This run uses the ASAP7 PDK with modified .lib files. The gates' delay, capacitance and power values were changed, so the results differ from those of the original ASAP7. The other PDK files (.lef, .gds, wire RC) are unchanged.

===== config.mk =====
export PLATFORM = asap7
export DESIGN_NAME = alu4_op_sequencer
export DESIGN_NICKNAME = d
export VERILOG_FILES = /design/src/rtl/alu4_pkg.sv /design/src/rtl/alu_bit_slice.sv /design/src/rtl/alu4_op_sequencer.sv
export SDC_FILE = /design/constraint.sdc
export NUM_CORES = 1
export LEC_CHECK = 0
export BUFFER_PORTS_ARGS = -buffer_cell BUFx4_ASAP7_75t_R
export CAP_MARGIN = 15
export CORE_MARGIN = 3
export CORE_UTILIZATION = 38
export CORNER = TC
export DETAILED_ROUTE_END_ITERATION = 7
export PLACE_DENSITY = 0.71
export SLEW_MARGIN = 20
export SYNTH_ARGS = -nofsm -noshare
export SYNTH_HDL_FRONTEND = slang
export SYNTH_SLANG_ARGS = --single-unit
export TC_NLDM_LIB_FILES = /design/modified/asap7sc7p5t_AO_RVT_TT_nldm_211120.lib /design/modified/asap7sc7p5t_INVBUF_RVT_TT_nldm_220122.lib /design/modified/asap7sc7p5t_OA_RVT_TT_nldm_211120.lib /design/modified/asap7sc7p5t_SIMPLE_RVT_TT_nldm_211120.lib /design/modified/asap7sc7p5t_SEQ_RVT_TT_nldm_220123.lib

===== constraint.sdc =====
# times in ps, capacitances in fF
create_clock -name clk -period 238 [get_ports clk]
set_clock_uncertainty 20 [all_clocks]
set_input_delay 0 -clock clk [delete_from_list [all_inputs] [get_ports clk]]
set_output_delay 0 -clock clk [all_outputs]
set_load 1 [all_outputs]

===== src/rtl/alu4_pkg.sv =====
// Shared definitions for the bit-serial ALU sequencer: opcode and state
// encodings, the default operand width and opcode classification helpers.
package alu4_pkg;

    localparam int unsigned ALU4_WIDTH = 4;

    typedef enum logic [2:0] {
        OP_AND  = 3'b000,
        OP_OR   = 3'b001,
        OP_XOR  = 3'b010,
        OP_XNOR = 3'b011,
        OP_ADD  = 3'b100,
        OP_SUB  = 3'b101
    } op_e;

    typedef enum logic [1:0] {
        ST_IDLE,
        ST_EXEC,
        ST_DONE
    } state_e;

    function automatic logic is_arith(input logic [2:0] op);
        return (op == OP_ADD) || (op == OP_SUB);
    endfunction

    // 110 and 111 are the only unassigned encodings.
    function automatic logic is_legal(input logic [2:0] op);
        return op[2:1] != 2'b11;
    endfunction

endpackage


===== src/rtl/alu_bit_slice.sv =====
// One-bit AND/OR/XOR/full-adder cell; the single shared datapath resource
// stepped across the operand bits by the sequencer. Purely combinational.
module alu_bit_slice
    import alu4_pkg::*;
(
    input  logic       a,
    input  logic       b,
    input  logic       cin,
    input  logic [2:0] op,
    output logic       r,
    output logic       cout
);

    logic b_eff;
    logic and_ab;
    logic or_ab;
    logic xor_ab;
    logic sum;

    // Subtraction adds the complement of B; the sequencer seeds carry-in with 1.
    assign b_eff  = (op == OP_SUB) ? ~b : b;
    assign and_ab = a & b_eff;
    assign or_ab  = a | b_eff;
    assign xor_ab = a ^ b_eff;
    assign sum    = xor_ab ^ cin;

    always_comb begin
        r    = 1'b0;
        cout = 1'b0;
        case (op)
            OP_AND:  r = and_ab;
            OP_OR:   r = or_ab;
            OP_XOR:  r = xor_ab;
            OP_XNOR: r = ~xor_ab;
            OP_ADD, OP_SUB: begin
                r    = sum;
                cout = and_ab | (xor_ab & cin);
            end
            default: begin
                r    = 1'b0;
                cout = 1'b0;
            end
        endcase
    end

endmodule


===== src/rtl/alu4_op_sequencer.sv =====
// Round-robin arbiter plus bit-serial sequencer sharing one alu_bit_slice
// between two requesters. Define ALU4_OVF_FLAG_EN to add the overflow output.
module alu4_op_sequencer
    import alu4_pkg::*;
#(
    parameter int unsigned WIDTH = ALU4_WIDTH
) (
    input  logic             clk,
    input  logic             rst,
    input  logic             req0,
    input  logic [2:0]       op0,
    input  logic [WIDTH-1:0] a0,
    input  logic [WIDTH-1:0] b0,
    input  logic             req1,
    input  logic [2:0]       op1,
    input  logic [WIDTH-1:0] a1,
    input  logic [WIDTH-1:0] b1,
    output logic             gnt0,
    output logic             gnt1,
    output logic             busy,
    output logic             done,
    output logic             done_id,
    output logic [WIDTH-1:0] result,
    output logic             carry_out,
    output logic             zero,
    output logic             illegal
`ifdef ALU4_OVF_FLAG_EN
    ,
    output logic             overflow
`endif
);

    localparam int unsigned IW = (WIDTH > 1) ? $clog2(WIDTH) : 1;
    localparam logic [IW-1:0] LAST_IDX = IW'(WIDTH - 1);

    state_e           state_q;
    logic [2:0]       op_q;
    logic [WIDTH-1:0] a_q;
    logic [WIDTH-1:0] b_q;
    logic [WIDTH-1:0] sr_q;
    logic [IW-1:0]    idx_q;
    logic             carry_q;
    logic             owner_q;
    logic             ptr_q;
    logic             gnt0_q;
    logic             gnt1_q;
    logic             done_q;
    logic             done_id_q;
    logic [WIDTH-1:0] result_q;
    logic             carry_out_q;
    logic             zero_q;
    logic             illegal_q;
`ifdef ALU4_OVF_FLAG_EN
    logic             msb_cin_q;
    logic             overflow_q;
`endif

    logic       win_d;
    logic [2:0] win_op_d;
    logic       bit_d;
    logic       carry_d;

    // Operands shift right each step so the slice always sees bit 0.
    alu_bit_slice u_slice (
        .a    (a_q[0]),
        .b    (b_q[0]),
        .cin  (carry_q),
        .op   (op_q),
        .r    (bit_d),
        .cout (carry_d)
    );

    // ptr_q names the requester that wins a tie.
    always_comb begin
        win_d = ptr_q;
        if (req0 && !req1) begin
            win_d = 1'b0;
        end else if (req1 && !req0) begin
            win_d = 1'b1;
        end
        win_op_d = win_d ? op1 : op0;
    end

    always_ff @(posedge clk) begin
        if (rst) begin
            state_q     <= ST_IDLE;
            op_q        <= '0;
            a_q         <= '0;
            b_q         <= '0;
            sr_q        <= '0;
            idx_q       <= '0;
            carry_q     <= 1'b0;
            owner_q     <= 1'b0;
            ptr_q       <= 1'b0;
            gnt0_q      <= 1'b0;
            gnt1_q      <= 1'b0;
            done_q      <= 1'b0;
            done_id_q   <= 1'b0;
            result_q    <= '0;
            carry_out_q <= 1'b0;
            zero_q      <= 1'b0;
            illegal_q   <= 1'b0;
`ifdef ALU4_OVF_FLAG_EN
            msb_cin_q   <= 1'b0;
            overflow_q  <= 1'b0;
`endif
        end else begin
            gnt0_q <= 1'b0;
            gnt1_q <= 1'b0;
            done_q <= 1'b0;
            case (state_q)
                ST_IDLE: begin
                    if (req0 || req1) begin
                        gnt0_q  <= ~win_d;
                        gnt1_q  <= win_d;
                        ptr_q   <= ~win_d;
                        owner_q <= win_d;
                        op_q    <= win_op_d;
                        a_q     <= win_d ? a1 : a0;
                        b_q     <= win_d ? b1 : b0;
                        idx_q   <= '0;
                        carry_q <= (win_op_d == OP_SUB);
                        state_q <= ST_EXEC;
                    end
                end
                ST_EXEC: begin
                    a_q     <= a_q >> 1;
                    b_q     <= b_q >> 1;
                    sr_q    <= {bit_d, sr_q[WIDTH-1:1]};
                    carry_q <= carry_d;
`ifdef ALU4_OVF_FLAG_EN
                    if (idx_q == LAST_IDX) begin
                        msb_cin_q <= carry_q;
                    end
`endif
                    if (idx_q == LAST_IDX) begin
                        state_q <= ST_DONE;
                    end else begin
                        idx_q <= idx_q + 1'b1;
                    end
                end
                ST_DONE: begin
                    done_q    <= 1'b1;
                    done_id_q <= owner_q;
                    if (is_legal(op_q)) begin
                        result_q    <= sr_q;
                        zero_q      <= (sr_q == '0);
                        carry_out_q <= is_arith(op_q) & carry_q;
                        illegal_q   <= 1'b0;
                    end else begin
                        result_q    <= '0;
                        zero_q      <= 1'b1;
                        carry_out_q <= 1'b0;
                        illegal_q   <= 1'b1;
                    end
`ifdef ALU4_OVF_FLAG_EN
                    overflow_q <= is_arith(op_q) & (msb_cin_q ^ carry_q);
`endif
                    state_q <= ST_IDLE;
                end
                default: state_q <= ST_IDLE;
            endcase
        end
    end

    assign gnt0      = gnt0_q;
    assign gnt1      = gnt1_q;
    assign busy      = (state_q != ST_IDLE);
    assign done      = done_q;
    assign done_id   = done_id_q;
    assign result    = result_q;
    assign carry_out = carry_out_q;
    assign zero      = zero_q;
    assign illegal   = illegal_q;
`ifdef ALU4_OVF_FLAG_EN
    assign overflow  = overflow_q;
`endif

endmodule


===== asap7_excerpts/config.mk =====
# Some lines of asap7/config.mk
# The design's config.mk overrides what is set with ?=.
export DONT_USE_CELLS          = *x1p*_ASAP7* *xp*_ASAP7*
export DONT_USE_CELLS          += SDF* ICG*
export IO_PLACER_H             ?= M4
export IO_PLACER_V             ?= M5
export PLACE_DENSITY ?= 0.60
export MIN_ROUTING_LAYER       ?= M2
export MIN_CLK_ROUTING_LAYER   ?= M4
export MAX_ROUTING_LAYER       ?= M7

===== asap7_excerpts/tech.lef =====
# Some lines of asap7/lef/asap7_tech_1x_201209.lef
LAYER M1
  TYPE ROUTING ;
  DIRECTION VERTICAL ;
  PITCH 0.036 ;
  WIDTH 0.018 ;
END M1
LAYER M2
  TYPE ROUTING ;
  DIRECTION HORIZONTAL ;
  WIDTH 0.018 ;
  PITCH 0.045 0.036 ;
END M2
LAYER M3
  TYPE ROUTING ;
  DIRECTION VERTICAL ;
  PITCH 0.036 ;
  WIDTH 0.018 ;
END M3
LAYER M4
  TYPE ROUTING ;
  DIRECTION HORIZONTAL ;
  PITCH 0.048 ;
  WIDTH 0.024 ;
END M4
LAYER M5
  TYPE ROUTING ;
  DIRECTION VERTICAL ;
  PITCH 0.048 ;
  WIDTH 0.024 ;
END M5
LAYER M6
  TYPE ROUTING ;
  DIRECTION HORIZONTAL ;
  PITCH 0.064 ;
  WIDTH 0.032 ;
END M6
LAYER M7
  TYPE ROUTING ;
  DIRECTION VERTICAL ;
  PITCH 0.064 ;
  WIDTH 0.032 ;
  TYPE ROUTING ;
  DIRECTION VERTICAL ;
END M7
# Some lines of asap7/lef/asap7sc7p5t_28_R_1x_220121a.lef
SITE asap7sc7p5t
  CLASS CORE ;
  SIZE 0.054 BY 0.270 ;
END asap7sc7p5t

===== asap7_excerpts/setRC.tcl =====
# Some lines of asap7/setRC.tcl
# Resistance in kohm and capacitance in fF, per um of wire. Final timing uses extracted values instead.
set_layer_rc -layer M2 -resistance 4.62311E-02 -capacitance 1.84542E-01
set_layer_rc -layer M3 -resistance 3.63251E-02 -capacitance 1.53955E-01
set_layer_rc -layer M4 -resistance 2.03083E-02 -capacitance 1.89434E-01
set_layer_rc -layer M5 -resistance 1.93005E-02 -capacitance 1.71593E-01
set_layer_rc -layer M6 -resistance 1.18619E-02 -capacitance 1.76146E-01
set_layer_rc -layer M7 -resistance 1.25311E-02 -capacitance 1.47030E-01
set_wire_rc -signal -resistance 3.23151E-02 -capacitance 1.73323E-01
set_wire_rc -clock -resistance 5.13971E-02 -capacitance 1.44549E-01

===== asap7_excerpts/modified/cells.lib =====
/* modified .lib: these are not the original PDK's values */
/* Excerpt of the modified library that the flow read. It holds, for a selection of cell families,
   the type with the most total area after synthesis of the first run. It also covers part of the
   worst setup path after synthesis of the first run. Some of that path's arcs have their delay
   table, with only the index points near the path's slews and loads. Where several tables fit an
   arc's edges, the slowest sets its delay; tables that set no delay on this path are left out.
   Further tables are examples, with their first few index points only. All files have the units and
   conditions of the first. Everything else is left out. */
/* /design/modified/asap7sc7p5t_AO_RVT_TT_nldm_211120.lib (modified) */
library (asap7sc7p5t_AO_RVT_TT_nldm_211120) {
  delay_model : table_lookup;
  capacitive_load_unit (1,ff);
  leakage_power_unit : "1pW";
  time_unit : "1ps";
  voltage_unit : "1V";
  nom_voltage : 0.7;
  lu_table_template (delay_template_7x7_x1) {
    variable_1 : input_net_transition;
    variable_2 : total_output_net_capacitance;
  }
  cell (AO21x1_ASAP7_75t_R) {
    area : 0.08748;
    leakage_power () {
      value : 88.5731;
    }
    pin (Y) {
      direction : output;
      function : "(A1 * A2) + (B)";
      max_capacitance : 46.08;
      timing () {
        related_pin : "A1";
        timing_sense : positive_unate;
        timing_type : combinational;
        cell_rise (delay_template_7x7_x1) {
          index_1 ("5, 10, 20");
          index_2 ("0.72, 1.44, 2.88");
          values ( \
            "13.6311, 16.3065, 21.1681", \
            "14.5368, 17.211, 22.068", \
            "16.2006, 18.8775, 23.7445" \
          );
        }
      }
    }
    pin (A1) {
      direction : input;
      capacitance : 0.383657;
      rise_capacitance : 0.383657;
      fall_capacitance : 0.377761;
    }
    pin (A2) {
      direction : input;
      capacitance : 0.393314;
      rise_capacitance : 0.393314;
      fall_capacitance : 0.393031;
    }
    pin (B) {
      direction : input;
      capacitance : 0.393809;
      rise_capacitance : 0.389512;
      fall_capacitance : 0.393809;
    }
  }
}
/* /design/modified/asap7sc7p5t_INVBUF_RVT_TT_nldm_220122.lib (modified) */
library (asap7sc7p5t_INVBUF_RVT_TT_nldm_211120) {
  lu_table_template (delay_template_7x7_x1) {
    variable_1 : input_net_transition;
    variable_2 : total_output_net_capacitance;
  }
  power_lut_template (power_template_7x7_x1) {
    variable_1 : input_transition_time;
    variable_2 : total_output_net_capacitance;
  }
  cell (BUFx2_ASAP7_75t_R) {
    area : 0.0729;
    leakage_power () {
      value : 66.8487;
    }
    pin (Y) {
      direction : output;
      function : "A";
      max_capacitance : 92.16;
    }
    pin (A) {
      direction : input;
      capacitance : 0.454137;
      rise_capacitance : 0.454137;
      fall_capacitance : 0.454095;
    }
  }
  cell (BUFx6f_ASAP7_75t_R) {
    area : 0.1458;
    pin (Y) {
      direction : output;
      function : "A";
      max_capacitance : 184.32;
      timing () {
        related_pin : "A";
        timing_sense : positive_unate;
        timing_type : combinational;
        cell_rise (delay_template_7x7_x1) {
          index_1 ("10, 20, 40");
          index_2 ("2.88, 5.76");
          values ( \
            "11.0013, 12.6204", \
            "13.2161, 14.8286", \
            "16.5559, 18.2178" \
          );
        }
      }
    }
    pin (A) {
      direction : input;
      capacitance : 1.02244;
      rise_capacitance : 1.02144;
      fall_capacitance : 1.02244;
    }
  }
  cell (INVx1_ASAP7_75t_R) {
    area : 0.04374;
    leakage_power () {
      value : 31.2069;
    }
    pin (Y) {
      direction : output;
      function : "!A";
      max_capacitance : 46.08;
      timing () {
        related_pin : "A";
        timing_sense : negative_unate;
        timing_type : combinational;
        cell_fall (delay_template_7x7_x1) {
          index_1 ("5, 10, 20");
          index_2 ("0.72, 1.44");
          values ( \
            "4.50389, 6.29716", \
            "5.78477, 7.6197", \
            "7.57958, 10.0307" \
          );
        }
      }
      internal_power () {
        related_pin : "A";
        rise_power (power_template_7x7_x1) {
          index_1 ("5, 10, 20");
          index_2 ("0.72, 1.44");
          values ( \
            "0.156833, 0.160937", \
            "0.149946, 0.153817", \
            "0.147531, 0.149978" \
          );
        }
      }
    }
    pin (A) {
      direction : input;
      capacitance : 0.471145;
      rise_capacitance : 0.471145;
      fall_capacitance : 0.470932;
    }
  }
}
/* /design/modified/asap7sc7p5t_OA_RVT_TT_nldm_211120.lib (modified) */
library (asap7sc7p5t_OA_RVT_TT_nldm_211120) {
  lu_table_template (delay_template_7x7_x1) {
    variable_1 : input_net_transition;
    variable_2 : total_output_net_capacitance;
  }
  power_lut_template (power_template_7x7_x1) {
    variable_1 : input_transition_time;
    variable_2 : total_output_net_capacitance;
  }
  cell (OA211x2_ASAP7_75t_R) {
    area : 0.11664;
    leakage_power () {
      value : 128.341;
    }
    pin (Y) {
      direction : output;
      function : "(A1 * B * C) + (A2 * B * C)";
      max_capacitance : 92.16;
      timing () {
        related_pin : "A1";
        timing_sense : positive_unate;
        timing_type : combinational;
        cell_rise (delay_template_7x7_x1) {
          index_1 ("5, 10");
          index_2 ("1.44, 2.88, 5.76");
          values ( \
            "26.3097, 30.4967, 37.4875", \
            "27.7188, 31.9112, 38.8936" \
          );
        }
      }
      internal_power () {
        related_pin : "C";
        when : "(!A1 * A2 * B)";
        rise_power (power_template_7x7_x1) {
          index_1 ("5, 10");
          index_2 ("1.44, 2.88, 5.76");
          values ( \
            "0.144136, 0.148871, 0.15492", \
            "0.142627, 0.147468, 0.153932" \
          );
        }
      }
    }
    pin (A1) {
      direction : input;
      capacitance : 0.497854;
      rise_capacitance : 0.492785;
      fall_capacitance : 0.497854;
    }
    pin (A2) {
      direction : input;
      capacitance : 0.527246;
      rise_capacitance : 0.526984;
      fall_capacitance : 0.527246;
    }
    pin (B) {
      direction : input;
      capacitance : 0.401688;
      rise_capacitance : 0.401688;
      fall_capacitance : 0.3953;
    }
    pin (C) {
      direction : input;
      capacitance : 0.412543;
      rise_capacitance : 0.412543;
      fall_capacitance : 0.403773;
    }
  }
}
/* /design/modified/asap7sc7p5t_SIMPLE_RVT_TT_nldm_211120.lib (modified) */
library (asap7sc7p5t_SIMPLE_RVT_TT_nldm_211120) {
  lu_table_template (delay_template_7x7_x1) {
    variable_1 : input_net_transition;
    variable_2 : total_output_net_capacitance;
  }
  cell (AND2x2_ASAP7_75t_R) {
    area : 0.08748;
    leakage_power () {
      value : 91.3695;
    }
    pin (Y) {
      direction : output;
      function : "(A * B)";
      max_capacitance : 92.16;
    }
    pin (A) {
      direction : input;
      capacitance : 0.391494;
      rise_capacitance : 0.391494;
      fall_capacitance : 0.380783;
    }
    pin (B) {
      direction : input;
      capacitance : 0.426321;
      rise_capacitance : 0.42608;
      fall_capacitance : 0.426321;
    }
  }
  cell (AND3x1_ASAP7_75t_R) {
    area : 0.08748;
    pin (Y) {
      direction : output;
      function : "(A * B * C)";
      max_capacitance : 46.08;
      timing () {
        related_pin : "C";
        timing_sense : positive_unate;
        timing_type : combinational;
        cell_rise (delay_template_7x7_x1) {
          index_1 ("20, 40, 80");
          index_2 ("0.72, 1.44");
          values ( \
            "17.9647, 20.5401", \
            "19.967, 22.6056", \
            "23.0337, 25.7277" \
          );
        }
      }
    }
    pin (A) {
      direction : input;
      capacitance : 0.477702;
      rise_capacitance : 0.477173;
      fall_capacitance : 0.477702;
    }
    pin (B) {
      direction : input;
      capacitance : 0.447942;
      rise_capacitance : 0.447942;
      fall_capacitance : 0.438292;
    }
    pin (C) {
      direction : input;
      capacitance : 0.447355;
      rise_capacitance : 0.447355;
      fall_capacitance : 0.436814;
    }
  }
  cell (FAx1_ASAP7_75t_R) {
    area : 0.20412;
    pin (CON) {
      direction : output;
      function : "(!A * !B) + (!A * !CI) + (!B * !CI)";
      max_capacitance : 46.08;
    }
    pin (SN) {
      direction : output;
      function : "(A * B * !CI) + (A * !B * CI) + (!A * B * CI) + (!A * !B * !CI)";
      max_capacitance : 46.08;
      timing () {
        related_pin : "B";
        timing_sense : positive_unate;
        timing_type : combinational;
        when : "(!A * CI)";
        cell_rise (delay_template_7x7_x1) {
          index_1 ("5, 10, 20");
          index_2 ("0.72, 1.44");
          values ( \
            "25.2754, 34.7443", \
            "26.257, 35.767", \
            "27.9605, 37.5247" \
          );
        }
      }
    }
    pin (A) {
      direction : input;
      capacitance : 1.38849;
      rise_capacitance : 1.3857;
      fall_capacitance : 1.38849;
    }
    pin (B) {
      direction : input;
      capacitance : 1.5175;
      rise_capacitance : 1.51685;
      fall_capacitance : 1.5175;
    }
    pin (CI) {
      direction : input;
      capacitance : 1.13579;
      rise_capacitance : 1.13415;
      fall_capacitance : 1.13579;
    }
  }
  cell (MAJx2_ASAP7_75t_R) {
    area : 0.13122;
    leakage_power () {
      value : 194.675;
    }
    pin (Y) {
      direction : output;
      function : "(A * B) + (A * C) + (B * C)";
      max_capacitance : 92.16;
    }
    pin (A) {
      direction : input;
      capacitance : 0.45419;
      rise_capacitance : 0.453913;
      fall_capacitance : 0.45419;
    }
    pin (B) {
      direction : input;
      capacitance : 0.85706;
      rise_capacitance : 0.850265;
      fall_capacitance : 0.85706;
    }
    pin (C) {
      direction : input;
      capacitance : 0.728848;
      rise_capacitance : 0.728848;
      fall_capacitance : 0.728215;
    }
  }
  cell (NAND2x1_ASAP7_75t_R) {
    area : 0.08748;
    leakage_power () {
      value : 50.1795;
    }
    pin (Y) {
      direction : output;
      function : "(!A) + (!B)";
      max_capacitance : 46.08;
      timing () {
        related_pin : "A";
        timing_sense : negative_unate;
        timing_type : combinational;
        cell_rise (delay_template_7x7_x1) {
          index_1 ("5, 10");
          index_2 ("0.72, 1.44");
          values ( \
            "9.54693, 12.274", \
            "11.1251, 13.9417" \
          );
        }
      }
    }
    pin (A) {
      direction : input;
      capacitance : 0.722834;
      rise_capacitance : 0.722834;
      fall_capacitance : 0.696399;
    }
    pin (B) {
      direction : input;
      capacitance : 0.722942;
      rise_capacitance : 0.721855;
      fall_capacitance : 0.722942;
    }
  }
  cell (NOR2x1_ASAP7_75t_R) {
    area : 0.08748;
    leakage_power () {
      value : 47.5964;
    }
    pin (Y) {
      direction : output;
      function : "(!A * !B)";
      max_capacitance : 46.08;
      timing () {
        related_pin : "A";
        timing_sense : negative_unate;
        timing_type : combinational;
        cell_rise (delay_template_7x7_x1) {
          index_1 ("5, 10, 20");
          index_2 ("0.72, 1.44, 2.88");
          values ( \
            "6.07748, 7.91469, 11.534", \
            "7.06208, 8.91379, 12.5519", \
            "8.62534, 10.6858, 14.3435" \
          );
        }
      }
    }
    pin (A) {
      direction : input;
      capacitance : 1.02139;
      rise_capacitance : 0.983018;
      fall_capacitance : 1.02139;
    }
    pin (B) {
      direction : input;
      capacitance : 1.03752;
      rise_capacitance : 1.03752;
      fall_capacitance : 1.035;
    }
  }
  cell (OR2x2_ASAP7_75t_R) {
    area : 0.08748;
    leakage_power () {
      value : 85.606;
    }
    pin (Y) {
      direction : output;
      function : "(A) + (B)";
      max_capacitance : 92.16;
    }
    pin (A) {
      direction : input;
      capacitance : 0.526986;
      rise_capacitance : 0.515276;
      fall_capacitance : 0.526986;
    }
    pin (B) {
      direction : input;
      capacitance : 0.541595;
      rise_capacitance : 0.541595;
      fall_capacitance : 0.540341;
    }
  }
  cell (OR3x1_ASAP7_75t_R) {
    area : 0.08748;
    pin (Y) {
      direction : output;
      function : "(A) + (B) + (C)";
      max_capacitance : 46.08;
      timing () {
        related_pin : "C";
        timing_sense : positive_unate;
        timing_type : combinational;
        cell_fall (delay_template_7x7_x1) {
          index_1 ("5, 10, 20");
          index_2 ("0.72, 1.44");
          values ( \
            "20.1316, 22.7057", \
            "20.9333, 23.523", \
            "22.437, 25.0231" \
          );
        }
      }
    }
    pin (A) {
      direction : input;
      capacitance : 0.615169;
      rise_capacitance : 0.615169;
      fall_capacitance : 0.612988;
    }
    pin (B) {
      direction : input;
      capacitance : 0.575184;
      rise_capacitance : 0.563413;
      fall_capacitance : 0.575184;
    }
    pin (C) {
      direction : input;
      capacitance : 0.575482;
      rise_capacitance : 0.562612;
      fall_capacitance : 0.575482;
    }
  }
  cell (XNOR2x1_ASAP7_75t_R) {
    area : 0.17496;
    leakage_power () {
      value : 248.612;
    }
    pin (Y) {
      direction : output;
      function : "(A * B) + (!A * !B)";
      max_capacitance : 46.08;
    }
    pin (A) {
      direction : input;
      capacitance : 1.3676;
      rise_capacitance : 1.33772;
      fall_capacitance : 1.3676;
    }
    pin (B) {
      direction : input;
      capacitance : 1.36472;
      rise_capacitance : 1.3549;
      fall_capacitance : 1.36472;
    }
  }
  cell (XNOR2x2_ASAP7_75t_R) {
    area : 0.16038;
    pin (Y) {
      direction : output;
      function : "(A * B) + (!A * !B)";
      max_capacitance : 92.16;
      timing () {
        related_pin : "B";
        timing_sense : negative_unate;
        timing_type : combinational;
        when : "!A";
        cell_rise (delay_template_7x7_x1) {
          index_1 ("5, 10");
          index_2 ("1.44, 2.88, 5.76");
          values ( \
            "19.7406, 22.0524, 26.2571", \
            "20.8162, 23.1125, 27.318" \
          );
        }
      }
    }
    pin (A) {
      direction : input;
      capacitance : 0.87539;
      rise_capacitance : 0.871554;
      fall_capacitance : 0.87539;
    }
    pin (B) {
      direction : input;
      capacitance : 0.846313;
      rise_capacitance : 0.846313;
      fall_capacitance : 0.752193;
    }
  }
}
/* /design/modified/asap7sc7p5t_SEQ_RVT_TT_nldm_220123.lib (modified) */
library (asap7sc7p5t_SEQ_RVT_TT_nldm_220123) {
  lu_table_template (delay_template_7x7) {
    variable_1 : input_net_transition;
    variable_2 : total_output_net_capacitance;
  }
  power_lut_template (passive_power_template_7x1) {
    variable_1 : input_transition_time;
  }
  cell (DFFHQNx1_ASAP7_75t_R) {
    area : 0.2916;
    leakage_power () {
      value : 158.519;
    }
    pin (QN) {
      direction : output;
      function : "IQN";
      max_capacitance : 46.08;
      timing () {
        related_pin : "CLK";
        timing_sense : non_unate;
        timing_type : rising_edge;
        cell_rise (delay_template_7x7) {
          index_1 ("5, 10");
          index_2 ("0.72, 1.44");
          values ( \
            "26.7248, 29.5023", \
            "27.7084, 30.4891" \
          );
        }
      }
    }
    pin (CLK) {
      direction : input;
      capacitance : 0.455747;
      rise_capacitance : 0.455488;
      fall_capacitance : 0.455747;
      internal_power () {
        when : "(!D * !QN)";
        fall_power (passive_power_template_7x1) {
          index_1 ("5, 10");
          values ( \
            "0.470546, 0.467732" \
          );
        }
      }
    }
    pin (D) {
      direction : input;
      capacitance : 0.536469;
      rise_capacitance : 0.536469;
      fall_capacitance : 0.533478;
    }
    ff (IQN,IQNN) {
      clocked_on : "CLK";
      next_state : "!D";
    }
  }
}

(results with the modified .lib)
Word-level counts from Yosys, hierarchy flattened
Cells that the tools add are included.

cells by class
  $add $sub $neg = 1
  eq/ne operators = 13
  muxes and demuxes = 25
  bitwise logic cells = 12
  reduce and logical (&&, ||, !) cells = 17

operators with widths
  cell                                                                   number
  4-bit 2-to-1 mux                                                       5
  4-bit one-hot mux with 2 select lines                                  2
  3-bit equality test, second input constant                             3
  1-bit 2-to-1 mux                                                       9
  2-bit 2-to-1 mux                                                       4
  2-bit inequality test, second input constant                           4
  2-bit one-hot mux with 2 select lines                                  2
  3-bit by 2-bit equality test with 1-bit output, second input constant  2
  2-bit AND reduction                                                    3
  1-bit inverter                                                         5
  1-bit one-hot mux with 5 select lines                                  1
  2-bit equality test, second input constant                             2
  4-bit logical NOT                                                      1
  2-bit nonzero test                                                     2
  1-bit bitwise AND                                                      3
  3-bit by 1-bit equality test with 1-bit output, second input constant  1
  3-bit logical NOT                                                      1
  3-bit 2-to-1 mux                                                       1
  3-bit AND reduction                                                    1
  3-bit OR reduction                                                     1
  2-bit by 1-bit adder with 2-bit output, second input constant          1
  2-bit by 1-bit equality test with 1-bit output, second input constant  1
  1-bit logical AND                                                      2
  1-bit logical NOT                                                      2
  6 further kinds                                                        9

word-level totals
  register bits after elaboration = 33
  input port bits = 26
  output and inout bits = 12
  logic and storage cells = 85

Logic depth before layout (Yosys ltp)
Gate-level depths: netlist of the first run.

  depth in word-level cells = 8
  depth in mapped cells = 9
  mapped depth without buffers = 7

By module
Synthesis of the first run repeated with hierarchy kept, for this count alone.

unflattened totals
  cell total of the unflattened synthesis = 198
  area total of the unflattened synthesis = 24.232 um^2

modules (own cells, without submodules)
  module             instances  cells each  area each (um^2)  sequential area each (um^2)
  alu4_op_sequencer  1          179         22.395            9.623
  alu_bit_slice      1          19          1.837             0.000

Worst setup path before layout of the first run
Ideal clock, no wire load.

  path kind = register to register
  start = reg op_q[1]
  end = reg sr_q[3]
  setup time = 11.5 ps
  data arrival time = 162.6 ps
  required time = 206.5 ps
  path slack = 43.9 ps
  stages on the path, launching flop included = 9
  path buffers = 1
  clock period less this slack = 194.1 ps
  path through = DFFHQNx1 BUFx6f INVx1 OR3x1 XNOR2x2 FAx1 AND3x1 OR2x2 OA211x2

between the ends
  longest elaborated chain between the ends = 5
  elaborated cells on any way between the ends = 14
  classes of those cells = eq/ne (5); mux (2); bitwise (5); reduce/logical (2)

ends and longest elaborated chain
  item                                                        line                                      text
  start, declared                                             alu4_op_sequencer.sv:37                   logic [2:0] op_q;
  start signal, assigned                                      alu4_op_sequencer.sv:118                  op_q <= win_op_d;
  3-bit equality test                                         alu_bit_slice.sv:21, alu_bit_slice.sv:30
  1-bit 2-to-1 mux                                            alu_bit_slice.sv:21                       assign b_eff = (op == OP_SUB) ? ~b : b;
  1-bit bitwise XOR                                           alu_bit_slice.sv:24                       assign xor_ab = a ^ b_eff;
  1-bit bitwise XOR / 1-bit inverter (equally long branches)  alu_bit_slice.sv:25, alu_bit_slice.sv:34
  1-bit one-hot mux with 5 select lines (*)                   alu_bit_slice.sv:30                       case (op)
  end signal, assigned                                        alu4_op_sequencer.sv:129                  sr_q <= {bit_d, sr_q[WIDTH-1:1]};
  end, declared                                               alu4_op_sequencer.sv:40                   logic [WIDTH-1:0] sr_q;

Mark *: on every way between the ends. The rest lies on a longest branch, timed or not.
A chain may end at the register's enable or synchronous reset.

Worst setup path after layout of the first run
  start = reg state_q[0]
  end = reg carry_q

between the ends
  longest elaborated chain between the ends = 3
  elaborated cells on any way between the ends = 6
  classes of those cells = eq/ne (2); mux (1); reduce/logical (3)

ends and longest elaborated chain
  item                                                                                        line                      text
  start, declared                                                                             alu4_op_sequencer.sv:36   state_e state_q;
  start signal, assigned                                                                      alu4_op_sequencer.sv:86   state_q <= ST_IDLE;
  start signal, assigned                                                                      alu4_op_sequencer.sv:123  state_q <= ST_EXEC;
  start signal, assigned                                                                      alu4_op_sequencer.sv:137  state_q <= ST_DONE;
  2-bit by 1-bit equality test with 1-bit output / 2-bit logical NOT (equally long branches)  alu4_op_sequencer.sv:111  case (state_q)
  2-bit nonzero test (no line) / 2-bit inequality test (equally long branches)                n/a
  2-bit AND reduction (no line)                                                               n/a
  end signal, assigned                                                                        alu4_op_sequencer.sv:122  carry_q <= (win_op_d == OP_SUB);
  end signal, assigned                                                                        alu4_op_sequencer.sv:130  carry_q <= carry_d;
  end, declared                                                                               alu4_op_sequencer.sv:42   logic carry_q;

Parallel ways exist; a longest one is shown, timed or not.

Cells and area after synthesis of the first run, for the excerpt's cell types
cells by type
  library cell                   number  total area (um^2)
  DFFHQNx1                       33      9.623
  OA211x2                        13      1.516
  INVx1                          28      1.225
  AND2x2                         12      1.050
  AO21x1                         12      1.050
  NAND2x1                        10      0.875
  BUFx2                          11      0.802
  AND3x1                         7       0.612
  NOR2x1                         7       0.612
  BUFx6f                         4       0.583
  OR2x2                          6       0.525
  OR3x1                          5       0.437
  MAJx2                          2       0.262
  FAx1                           1       0.204
  XNOR2x1                        1       0.175
  XNOR2x2                        1       0.160
  types not in the excerpt (12)  41      5.263
  total                          194     24.976

Slew, load and delay along the worst setup path after synthesis of the first run
Ideal clock, no wire load.

launch
  path kind = register to register
  launch clock arrival = 0.0 ps

arc by arc
  library cell  timing arc  edge in and out  input slew (ps)  fanout  load capacitance (fF)  arc delay (ps)  output arrival (ps)
  DFFHQNx1      CLK->QN     rise->rise       0.0              1       1.02                   26.9            26.9
  BUFx6f        A->Y        rise->rise       11.9             8       4.43                   12.3            39.2
  INVx1         A->Y        rise->fall       7.3              2       1.15                   6.2             45.4
  OR3x1         C->Y        fall->fall       7.5              1       0.75                   20.6            66.0
  XNOR2x2       B->Y        fall->rise       8.8              1       1.52                   20.7            86.7
  FAx1          B->SN       rise->rise       9.0              1       0.45                   22.5            109.1
  AND3x1        C->Y        rise->rise       22.9             1       0.54                   17.6            126.8
  OR2x2         B->Y        rise->rise       7.9              1       0.49                   12.0            138.7
  OA211x2       A1->Y       rise->rise       5.9              1       0.54                   23.9            162.6

at the end point
  data arrival time = 162.6 ps
  required time = 206.5 ps
  path slack = 43.9 ps

(results with the modified .lib)
==> impl_results.md, run 1 <==
* Footprint of the multi-input gates at roughly 13 sq um
* Total number of vias at between 1500 and 2000
* Core area at 63.0 sq um
* DRT iter0 DRCs at 72
* Final hold vios at 0
* Fmax at roughly 4700 MHz
* Largest family of logic cells by synthesized area: compound AO/OA/AOI/OAI gates
* Clock sink count at 33
* Mapped Area at approximately 25 sq um
* Per-cell routed wire length at about 1.6 um
* Maximum Capacitance Violations at 0
* First-pass GRT wire length at about 840 um
* H-tree Lvls at 2
* Initial core utilization at 0.396
* Post-layout min period at about 210 ps
* Grt ovf at 0
* Drt total wl at 533 um
* Xor/xnor cell area share of the yosys netlist at 0.0134
* Drt first pass iters at 2
* Synth warn at 1
* Hold Crit Class: primary input to register
* Die Ht at between 10 and 15 um
* Crit. End Element: register
* Comb power frac at 0.255
* Worst EP arrival at approximately 220 ps
* Port Buffers at 37
* Reg-to-reg setup timing slack at between 20 and 25 ps
* Hold Path Origin: a0[2]
* Final Max Tran Viols at 0
* Sw frac at 0.317
* Worst Setup Start Kind: register
* Final setup viols at 0
* Share of layout cells above drive strength 1 at 0.517
* Worst r2r dst: carry_q
* Post-route insts no fill at ~330
* Static leakage at ~0.018 uW
* Critical path class: register to register
* Largest net degree at the start of global routing at 22
* Status: finished, final reports clean
* Synth Instances at between 150 and 200
* Post-DP HPWL at 393 um
* Max_slew headroom at 0.671
* CTS root buf: BUFx2
* Storage cell area at 9.62 sq um
* Final period util at 0.900
* Setup Buffers After CTS at 0
* Yosys cell types at 28
* Worst setup path end: carry_q
* Rows at 29
* Chip width at between 10 and 15 um
* Synthesized area per cell at between 0.1 and 0.15 sq um
* # placed instances at 273
* Post-synthesis sequential area ratio at 0.385
* CTS tree: built
* Setup total negative slack at 0 ps
* Total power divided by cell area at roughly 9500 mW/mm^2
* I/O pin count at 38
* Flops & latches, synth at 33
* Reg2Reg Depth at 7
* Clk Latency, worst-skew pair at 32 ps
* Vias in the first global route at 1786
* Gpl congestion at ~0.52
* Sequential share of power at 0.506
* DIE AREA at between 150 and 200 sq um
* Area grow syn2layout at 31.8%
* Clock Tree Buf Depth at 2
* Fillers at roughly 320
* Post-layout util at 0.522
* Clk slew on worst S/H paths at about 20 ps
* Simple-gate area share of the yosys netlist at 0.181
* Tot GR Track Use at 0.0328
* Clk pwr share at 0.239
* Sw power at between 90 and 100 uW
* WP data required at 243 ps
* Critical Path Start: state_q[0]
* # DRC at 0
* Crit Path Max Fanout at 10
* Vias per Instance at between 5 and 6
* Post-route ant nets at 0
* Layout net count at just under 300
* Least-Margin Pin Slew at roughly 110 ps
* Peak supply drop at about 0.0018 V
* Post-CTS sizing at 0
* Number of CTS-inserted buffers at 5
* RSZ-0062 raised after global routing: false
* Pint at roughly 210 uW
* Antenna cells at 0
* Compound-Gate Fraction of Synth Area at 0.291
* Adder-cell share of the synthesized area at 0.0187
* Reg2Reg Launch Point: state_q[0]
* Post-synth net total at ~220
-- cell families after synthesis --
kind of cell | Yosys count
buf+inv | 45
flops | 33
xor+xnor | 2
simple gates | 51
fa+ha+maj | 3
compound gates | 60
-- stage by stage --
step	total power (uW)	area, sq um	hold WS, ps	worst slack [ps]
global placement	231	29.0	2.28	38.2
finish	314	32.9	1.09	23.7
CTS	314	32.8	0.0910	22.2
global route	325	32.9	0.190	13.3
detailed placement	231	29.0	2.37	33.7
floorplan	221	25.0	-10.1	43.9
-- placed cells by master, fill, tap and decap left out --
cell type / count
BUFx4: 37
NAND2x1: 10
OA211x2: 13
OR4x1: 2
AOI211x1: 6
OR2x2: 6
AND3x1: 7
NOR2x1: 7
INVx1: 28
BUFx2: 52
INVx4: 1
XNOR2x2: 1
INVx2: 2
OA21x2: 9
DFFHQNx1: 33
OAI22x1: 6
AO21x1: 12
FAx1: 1
AOI21x1: 5
AO221x1: 1
XNOR2x1: 1
OR3x1: 5
AND4x1: 2
AO22x1: 4
OA222x2: 1
AND2x2: 12
MAJx2: 2
OA22x2: 3
-- state kept, by name (all words and copies together) (netlist names), 2 cells and up --
| name | cells |
|---|---|
| result | 4 |
| a_q | 4 |
| sr_q | 4 |
| idx_q | 2 |
| op_q | 3 |
| b_q | 4 |
| state_q | 2 |
-- final cells by class --
type / instances / area share
Tap cell: 58 / 0.0514
Sequential cell: 33 / 0.292
Inverter: 29 / 0.0390
Clock buffer: 6 / 0.0133
Clock inverter: 2 / 0.00443
Timing Repair Buffer: 83 / 0.217
Multi-Input combinational cell: 116 / 0.383
-- Yosys cell counts (all sizes together) --
| cell | n | share of area |
|---|---|---|
| AOI211 | 6 | 0.042 |
| BUF | 16 | 0.059 |
| MAJ | 2 | 0.011 |
| NOR2 | 7 | 0.025 |
| OA21 | 9 | 0.037 |
| OA22 | 3 | 0.018 |
| DFFHQN | 33 | 0.39 |
| INV | 29 | 0.051 |
| AO21 | 12 | 0.042 |
| OR2 | 6 | 0.021 |
| OR3 | 5 | 0.018 |
| AOI21 | 5 | 0.023 |
| AO221 | 1 | 0.0058 |
| AND4 | 2 | 0.0082 |
| FA | 1 | 0.0082 |
| AND3 | 7 | 0.025 |
| OR4 | 2 | 0.0082 |
| OA211 | 13 | 0.061 |
| NAND2 | 10 | 0.035 |
| OA222 | 1 | 0.0070 |
| AO22 | 4 | 0.021 |
| OAI22 | 6 | 0.035 |
| AND2 | 12 | 0.042 |
| XNOR2 | 2 | 0.013 |
-- worst max-delay path, cell delays in order, from the launching register on --
cell	delay [ps]
DFFHQNx1	41
INVx1	16
OA21x2	42
OA21x2	31
AND4x1	19
BUFx2	11
AO22x1	16
BUFx2	11
-- per-layer routing --
metal  up-vias  global-route usage  routed length, um
M1         799                   -                  -
M2         972              0.0600                174
M3          92              0.0629                247
M4          28              0.0218                 76
M5           0              0.0163                 35
M6           0                   0                  0
M7           -                   0                  0
-- power groups by stage --
stage	Clock (uW)	Combinational (uW)	Sequential, uW
floorplan	0	61.8	159
global placement	0	67.2	163
detailed placement	0	67.4	164
CTS	76.1	79.5	158
global route	80.7	84.9	159
finish	75.0	80.0	159
-- timing repair --
item	in CTS	in global routing
endpoints found under the hold margin	19	1
hold buffers	45	1
setup endpoints to repair	0	0
-- worst min-delay path by stage --
stage,to,slack [ps],cells past startpoint
2_1_floorplan,a_q[1],-10,2
3_3_place_gp,carry_out,2,2
3_5_place_dp,b_q[3],2,2
4_1_cts,a_q[2],0.09,6
5_1_grt,b_q[0],0.2,5
6_report,a_q[2],1,6
No activity file was read; power rests on OpenSTA's default activity.
==> run 2, diff against run 1 <==
ABC_AREA = 1   (was unset)
clock period = 270 ps   (was 238 ps; I/O delays follow)
(results with the modified .lib)
==> impl_results.md, run 2 <==
* Post-layout min period at between 150 and 200 ps
* Post-CTS sizing at 0
* Crit path buf inv count at 2
* Most common cell in the netlist: INVx1
* Commonest non-fill, non-tap cell in the layout: BUFx2
* Most frequent cells in the layout: 72 x BUFx2, 40 x INVx1, 37 x BUFx4
* Crit Path Max Fanout at 6
* Rows at 28
* Tot GR Track Use at 0.0372
* Clk Latency, worst-skew pair at approximately 32 ps
* Final hold vios at 0
* Post-DP HPWL at between 400 and 500 um
* DRT iter0 DRCs at 42
* Vias per Instance at about 5.6
* Main flop type after synthesis: DFFHQNx1
* Max stage delay on crit path at 37 ps
* Core area at about 60 sq um
* Antenna cells at 0
* Largest net degree at the start of global routing at 18
* Top cells by area, synth: DFFHQNx1 39%, AOI21x1 9.5%, OA21x2 7.9%, INVx1 7.1%, NAND2x1 3.9%
* Drt first pass iters at 4
* Final Max Tran Viols at 0
* Synth top cells by count: 40 x INVx1, 33 x DFFHQNx1, 20 x AOI21x1, 19 x OA21x2
* Setup Buffers After CTS at 0
* Clk slew on worst S/H paths at 19 ps
* Critical path class: register to register
* Fmax at 5050 MHz
* DIE AREA at about 200 sq um
* Hold Crit Class: primary input to register
* H-tree Lvls at 2
* Yosys cell types at 31
* Maximum Capacitance Violations at 0
* RSZ-0062 raised after global routing: false
* Total power divided by cell area at 9220 mW/mm^2
* Total number of vias at 1979
* Setup total negative slack at 0 ps
* Reg2Reg Launch Point: op_q[1]
* Port Buffers at 37
* Reg-to-reg setup timing slack at roughly 72 ps
* Share of layout cells above drive strength 1 at 0.495
* Synthesized area per cell at about 0.13 sq um
* Synth area leader: DFFHQNx1
* Worst r2r dst: sr_q[3]
* Hold Crit Depth at 5
* Area grow syn2layout at 40.7%
* Grt ovf at 0
* Post-route ant nets at 0
* Hold Path Origin: op0[2]
* Static leakage at around 0.019 uW
* Post-synthesis sequential area ratio at 0.390
* Status: finished, final reports clean
* Per-cell routed wire length at 1.64 um
* Clock sink count at 33
* Initial core utilization at 0.408
* Worst path top cell family by delay: simple AND/OR/NAND/NOR gates
* Drt total wl at 581 um
* Number of CTS-inserted buffers at 5
* Crit. End Element: register
* Yosys top cell area share at 0.390
* # DRC at 0
* Least-Margin Pin Slew at 52.2 ps
* First-pass GRT wire length at 947 um
* Final setup viols at 0
* Peak supply drop at ~0.0021 V
* Flops & latches, synth at 33
* CTS root buf: BUFx2
* Total power at between 300 and 400 uW
* Post-synth net total at 224
* Synth warn at 1
* Gpl congestion at between 0.5 and 0.6
* Post-layout util at 0.575
* Final period util at 0.734
* Chip width at approximately 14 um
* Hold_buf cts at 66
* CTS tree: built
* Layout net count at 326
* Die Ht at roughly 14 um
* WP data required at between 200 and 300 ps
* Crit-path slowest cell: DFFHQNx1
* Synth Instances at 197
* Ys async rst share at 0
* I/O pin count at 38
* Worst Hold End: op_q[2]
* Worst Setup Start Kind: register
* Reg2Reg Depth at 9
* Critical path, cell by cell: INVx1 -> NOR3x1 -> XOR2x2 -> FAx1 -> AND3x1 -> NOR3x1 -> INVx1 -> AOI21x1 -> NOR2x1
* Max_slew headroom at 0.837
* Worst EP arrival at 203 ps
* Mapped Area at about 25 sq um
* Clock Tree Buf Depth at 2
* Vias in the first global route at roughly 2000
## run 2: changes by cell type after synthesis, moves of 4 or more
cell      change
NOR2x1        +4
AOI21x1      +15
AO21x1        -6
OA211x2       -8
OAI22x1       -6
OA21x2       +10
AOI211x1      -5
OR2x2         -6
INVx1        +12
AND2x2        -7
BUFx2         -5
## run 2: per-layer routing
layer	vias up	routed length (um)	global-route usage
M4	17	89	0.0313
M1	844	-	-
M6	0	0	0
M3	84	278	0.0738
M5	2	18	0.0108
M7	-	0	0
M2	1032	194	0.0663
## run 2: how the worst max path moves through the flow
stage / startpoint / end / slack, ps / cells past startpoint
final: op_q[1] / sr_q[3] / 72 / 9
after global routing: op_q[1] / sr_q[3] / 61 / 9
after CTS: op_q[1] / sr_q[3] / 71 / 9
after detailed placement: op_q[1] / sr_q[3] / 74 / 9
after global placement: op_q[1] / sr_q[3] / 77 / 9
after floorplan: op_q[1] / sr_q[3] / 82 / 9
## run 2: cell type report
class                           count  area [sq um]
Multi-Input combinational cell    114          12.5
Tap cell                           56          1.63
Fill cell                         311          25.7
Clock buffer                        6         0.437
Timing Repair Buffer              103          8.59
Inverter                           42          1.91
Sequential cell                    33          9.62
Clock inverter                      1        0.0583
## run 2: logic make-up after synthesis
| family | Yosys count | synth area share |
|---|---|---|
| xor gates and xnor gates | 2 | 0.0130 |
| buffers and inverters | 50 | 0.105 |
| adders and majority gates | 2 | 0.0142 |
| and+or+nand+nor | 50 | 0.196 |
| DFF | 33 | 0.390 |
| AOI/OAI and AO/OA | 60 | 0.283 |
## run 2: report_power, final
group	internal [uW]	total, uW	switching (uW)
combinational	55.6	111	55.6
clock	17.6	61.9	44.2
sequential	137	147	9.41
total	211	320	109
## run 2: metrics by stage
step	instances	worst slack (ps)	hold slack (ps)	instance area (sq um)
5_1_grt	355	61.2	0.164	34.7
4_1_cts	355	71.3	0.673	34.7
3_5_place_dp	282	73.9	2.74	29.4
6_report	355	71.8	1.80	34.7
2_1_floorplan	197	81.9	-14.4	24.7
3_3_place_gp	282	76.9	2.54	29.4
## run 2: worst min-delay path, cell delays in order
cell	delay, ps
BUFx4	14
INVx1	5
AOI21x1	8
BUFx2	12
OA21x2	22
==> run 3, diff against run 2 <==
ABC_AREA = 0   (was 1)
PLACE_DENSITY = 0.73   (was 0.71)
clock period = 170 ps   (was 270 ps; I/O delays follow)
(results with the modified .lib)
==> impl_results.md, run 3 (synthesis gave the netlist of run 1 again) <==
* Layout net count at approximately 320
* First-pass GRT wire length at slightly above 900 um
* M4 WL at 82 um
* Reg-to-reg setup timing slack at -15 ps
* Post-route insts no fill at approximately 360
* Max_slew headroom at 0.873
* H-tree Lvls at 2
* Post-route ant nets at 0
* Worst r2r dst: sr_q[3]
* Largest net degree at the start of global routing at 15
* Maximum Capacitance Violations at 0
* Area grow syn2layout at 41.7%
* Total power divided by cell area at roughly 13000 mW/mm^2
* Crit-path slowest cell: DFFHQNx1
* # DRC at 0
* Crit Path Max Fanout at 2
* RSZ-0062 raised after global routing: true
* Core area at 63.0 sq um
* Initial core utilization at 0.396
* Chip width at roughly 14 um
* Worst setup path end: sr_q[3]
* Final period util at 1.09
* CTS root buf: BUFx2
* Max stage delay on crit path at 35 ps
* Grt ovf at 0
* Tot GR Track Use at 0.0358
* Final setup viols at 1
* Clk Latency, worst-skew pair at 33 ps
* Final hold vios at 0
* M2 wire length at roughly 190 um
* Static leakage at about 0.020 uW
* Crit. End Element: register
* Critical Path Start: op_q[1]
* Reg2Reg Depth at 7
* Per-cell routed wire length at between 1.5 and 2 um
* Antenna cells at 0
* Hold Crit Class: primary input to register
* Vias per Instance at 5.64
* Share of layout cells above drive strength 1 at 0.574
* I/O pin count at 38
* Post-layout min period at between 150 and 200 ps
* Number of CTS-inserted buffers at 5
* Worst Setup Start Kind: register
* CTS tree: built
* Failing checks: setup timing
* # placed instances at ~290
* Worst EP arrival at roughly 190 ps
* Drt first pass iters at 2
* Most frequent cells in the layout: 61 x BUFx2, 37 x BUFx4, 33 x DFFHQNx1
* Peak supply drop at between 0.003 and 0.004 V
* Clk slew on worst S/H paths at around 21 ps
* Vias in the first global route at about 2000
* Rows at 29
* Drt total wl at 565 um
* Port Buffers at 37
* Reg2Reg Launch Point: op_q[1]
* Final instance area at about 35 sq um
* DP Area at between 30 and 40 sq um
* Clock Tree Buf Depth at 2
* Post-DP HPWL at between 400 and 500 um
* Commonest non-fill, non-tap cell in the layout: BUFx2
* DIE AREA at ~200 sq um
* Die Ht at 14.1 um
* Total number of vias at approximately 2000
* DRT iter0 DRCs at 43
* Post-layout util at 0.562
* WP data required at between 150 and 200 ps
* M3 WL at 251 um
* Clock sink count at 33
* Final Max Tran Viols at 0
* Gpl congestion at between 0.5 and 0.6
* Setup ws final at -14.7 ps
* Critical path class: register to register
* Total power at about 460 uW
* Least-Margin Pin Slew at 40.6 ps
* Fmax at ~5400 MHz
* Critical path, cell by cell: INVx3 -> OR3x1 -> XNOR2x2 -> FAx1 -> AND3x1 -> OR2x2 -> OA211x2
* Hold WS at between 1 and 1.5 ps
* Status: finished with violations
[run 3: cell types whose count changed in the layout (fill, tap and decap cells not counted), moves of 6 or more]
cell,delta
AOI21x1,-15
OA21x2,-10
BUFx3,+19
AND2x2,+7
BUFx2,-11
INVx1,-15
AO21x1,+6
OA211x2,+8
OAI22x1,+6
OR2x2,+6
[run 3: layout make-up]
cell class	count	area, sq um
well taps	58	1.69
inverters	29	1.34
clock buffers	5	0.365
fillers	295	27.6
multi-input cells	116	12.6
clock inverters	3	0.248
flip-flops and latches	33	9.62
repair buffers	112	9.52
[run 3: power breakdown]
group / total (uW) / switching (uW) / internal (uW)
sequential: 216 / 10.7 / 205
combinational: 133 / 58.1 / 74.6
clock: 112 / 79.7 / 32.4
[run 3: routing by layer]
layer	track usage	part of all wire	vias up
M3	0.0667	0.44	110
M1	-	-	858
M6	0	0	0
M2	0.0641	0.33	1017
M4	0.0253	0.15	24
M5	0.0202	0.073	0
M7	0	0	-
[run 3: stage by stage]
stage / setup slack [ps] / setup TNS [ps]
after global placement: -15.9 / -15.9
after CTS: -14.6 / -14.6
after global routing: -20.2 / -22.3
after floorplan: -22.9 / -32.4
after detailed placement: -18.3 / -18.4
final: -14.7 / -14.7
[run 3: worst max-delay path: cells and delay by family (launching register included)]
family                     cells  cell delay [ps]
and+or+nand+nor                3               46
AOI/OAI and AO/OA              1               30
xor gates and xnor gates       1               20
adders and majority gates      1               25
DFF                            1               35
buffers and inverters          1                6
[run 3: how the worst min path moves through the flow]
stage	startpoint	cells past startpoint	slack [ps]	to
after CTS	a0[0]	5	0.4	a_q[0]
after floorplan	a1[1]	2	-10	a_q[1]
after global placement	rst	2	2	carry_out
after global routing	b0[1]	5	0.3	b_q[1]
final	b0[0]	5	1	b_q[0]
after detailed placement	rst	2	2	carry_out
[run 3: timing repair]
action | 4_1_cts | 5_1_grt
hold buffers | 55 | 1
pin swaps | 4 | 0
gates resized for setup | 0 | 2
setup endpoints to repair | 2 | 6
hold endpoints to repair | 19 | 1
setup buffers | 1 | 2
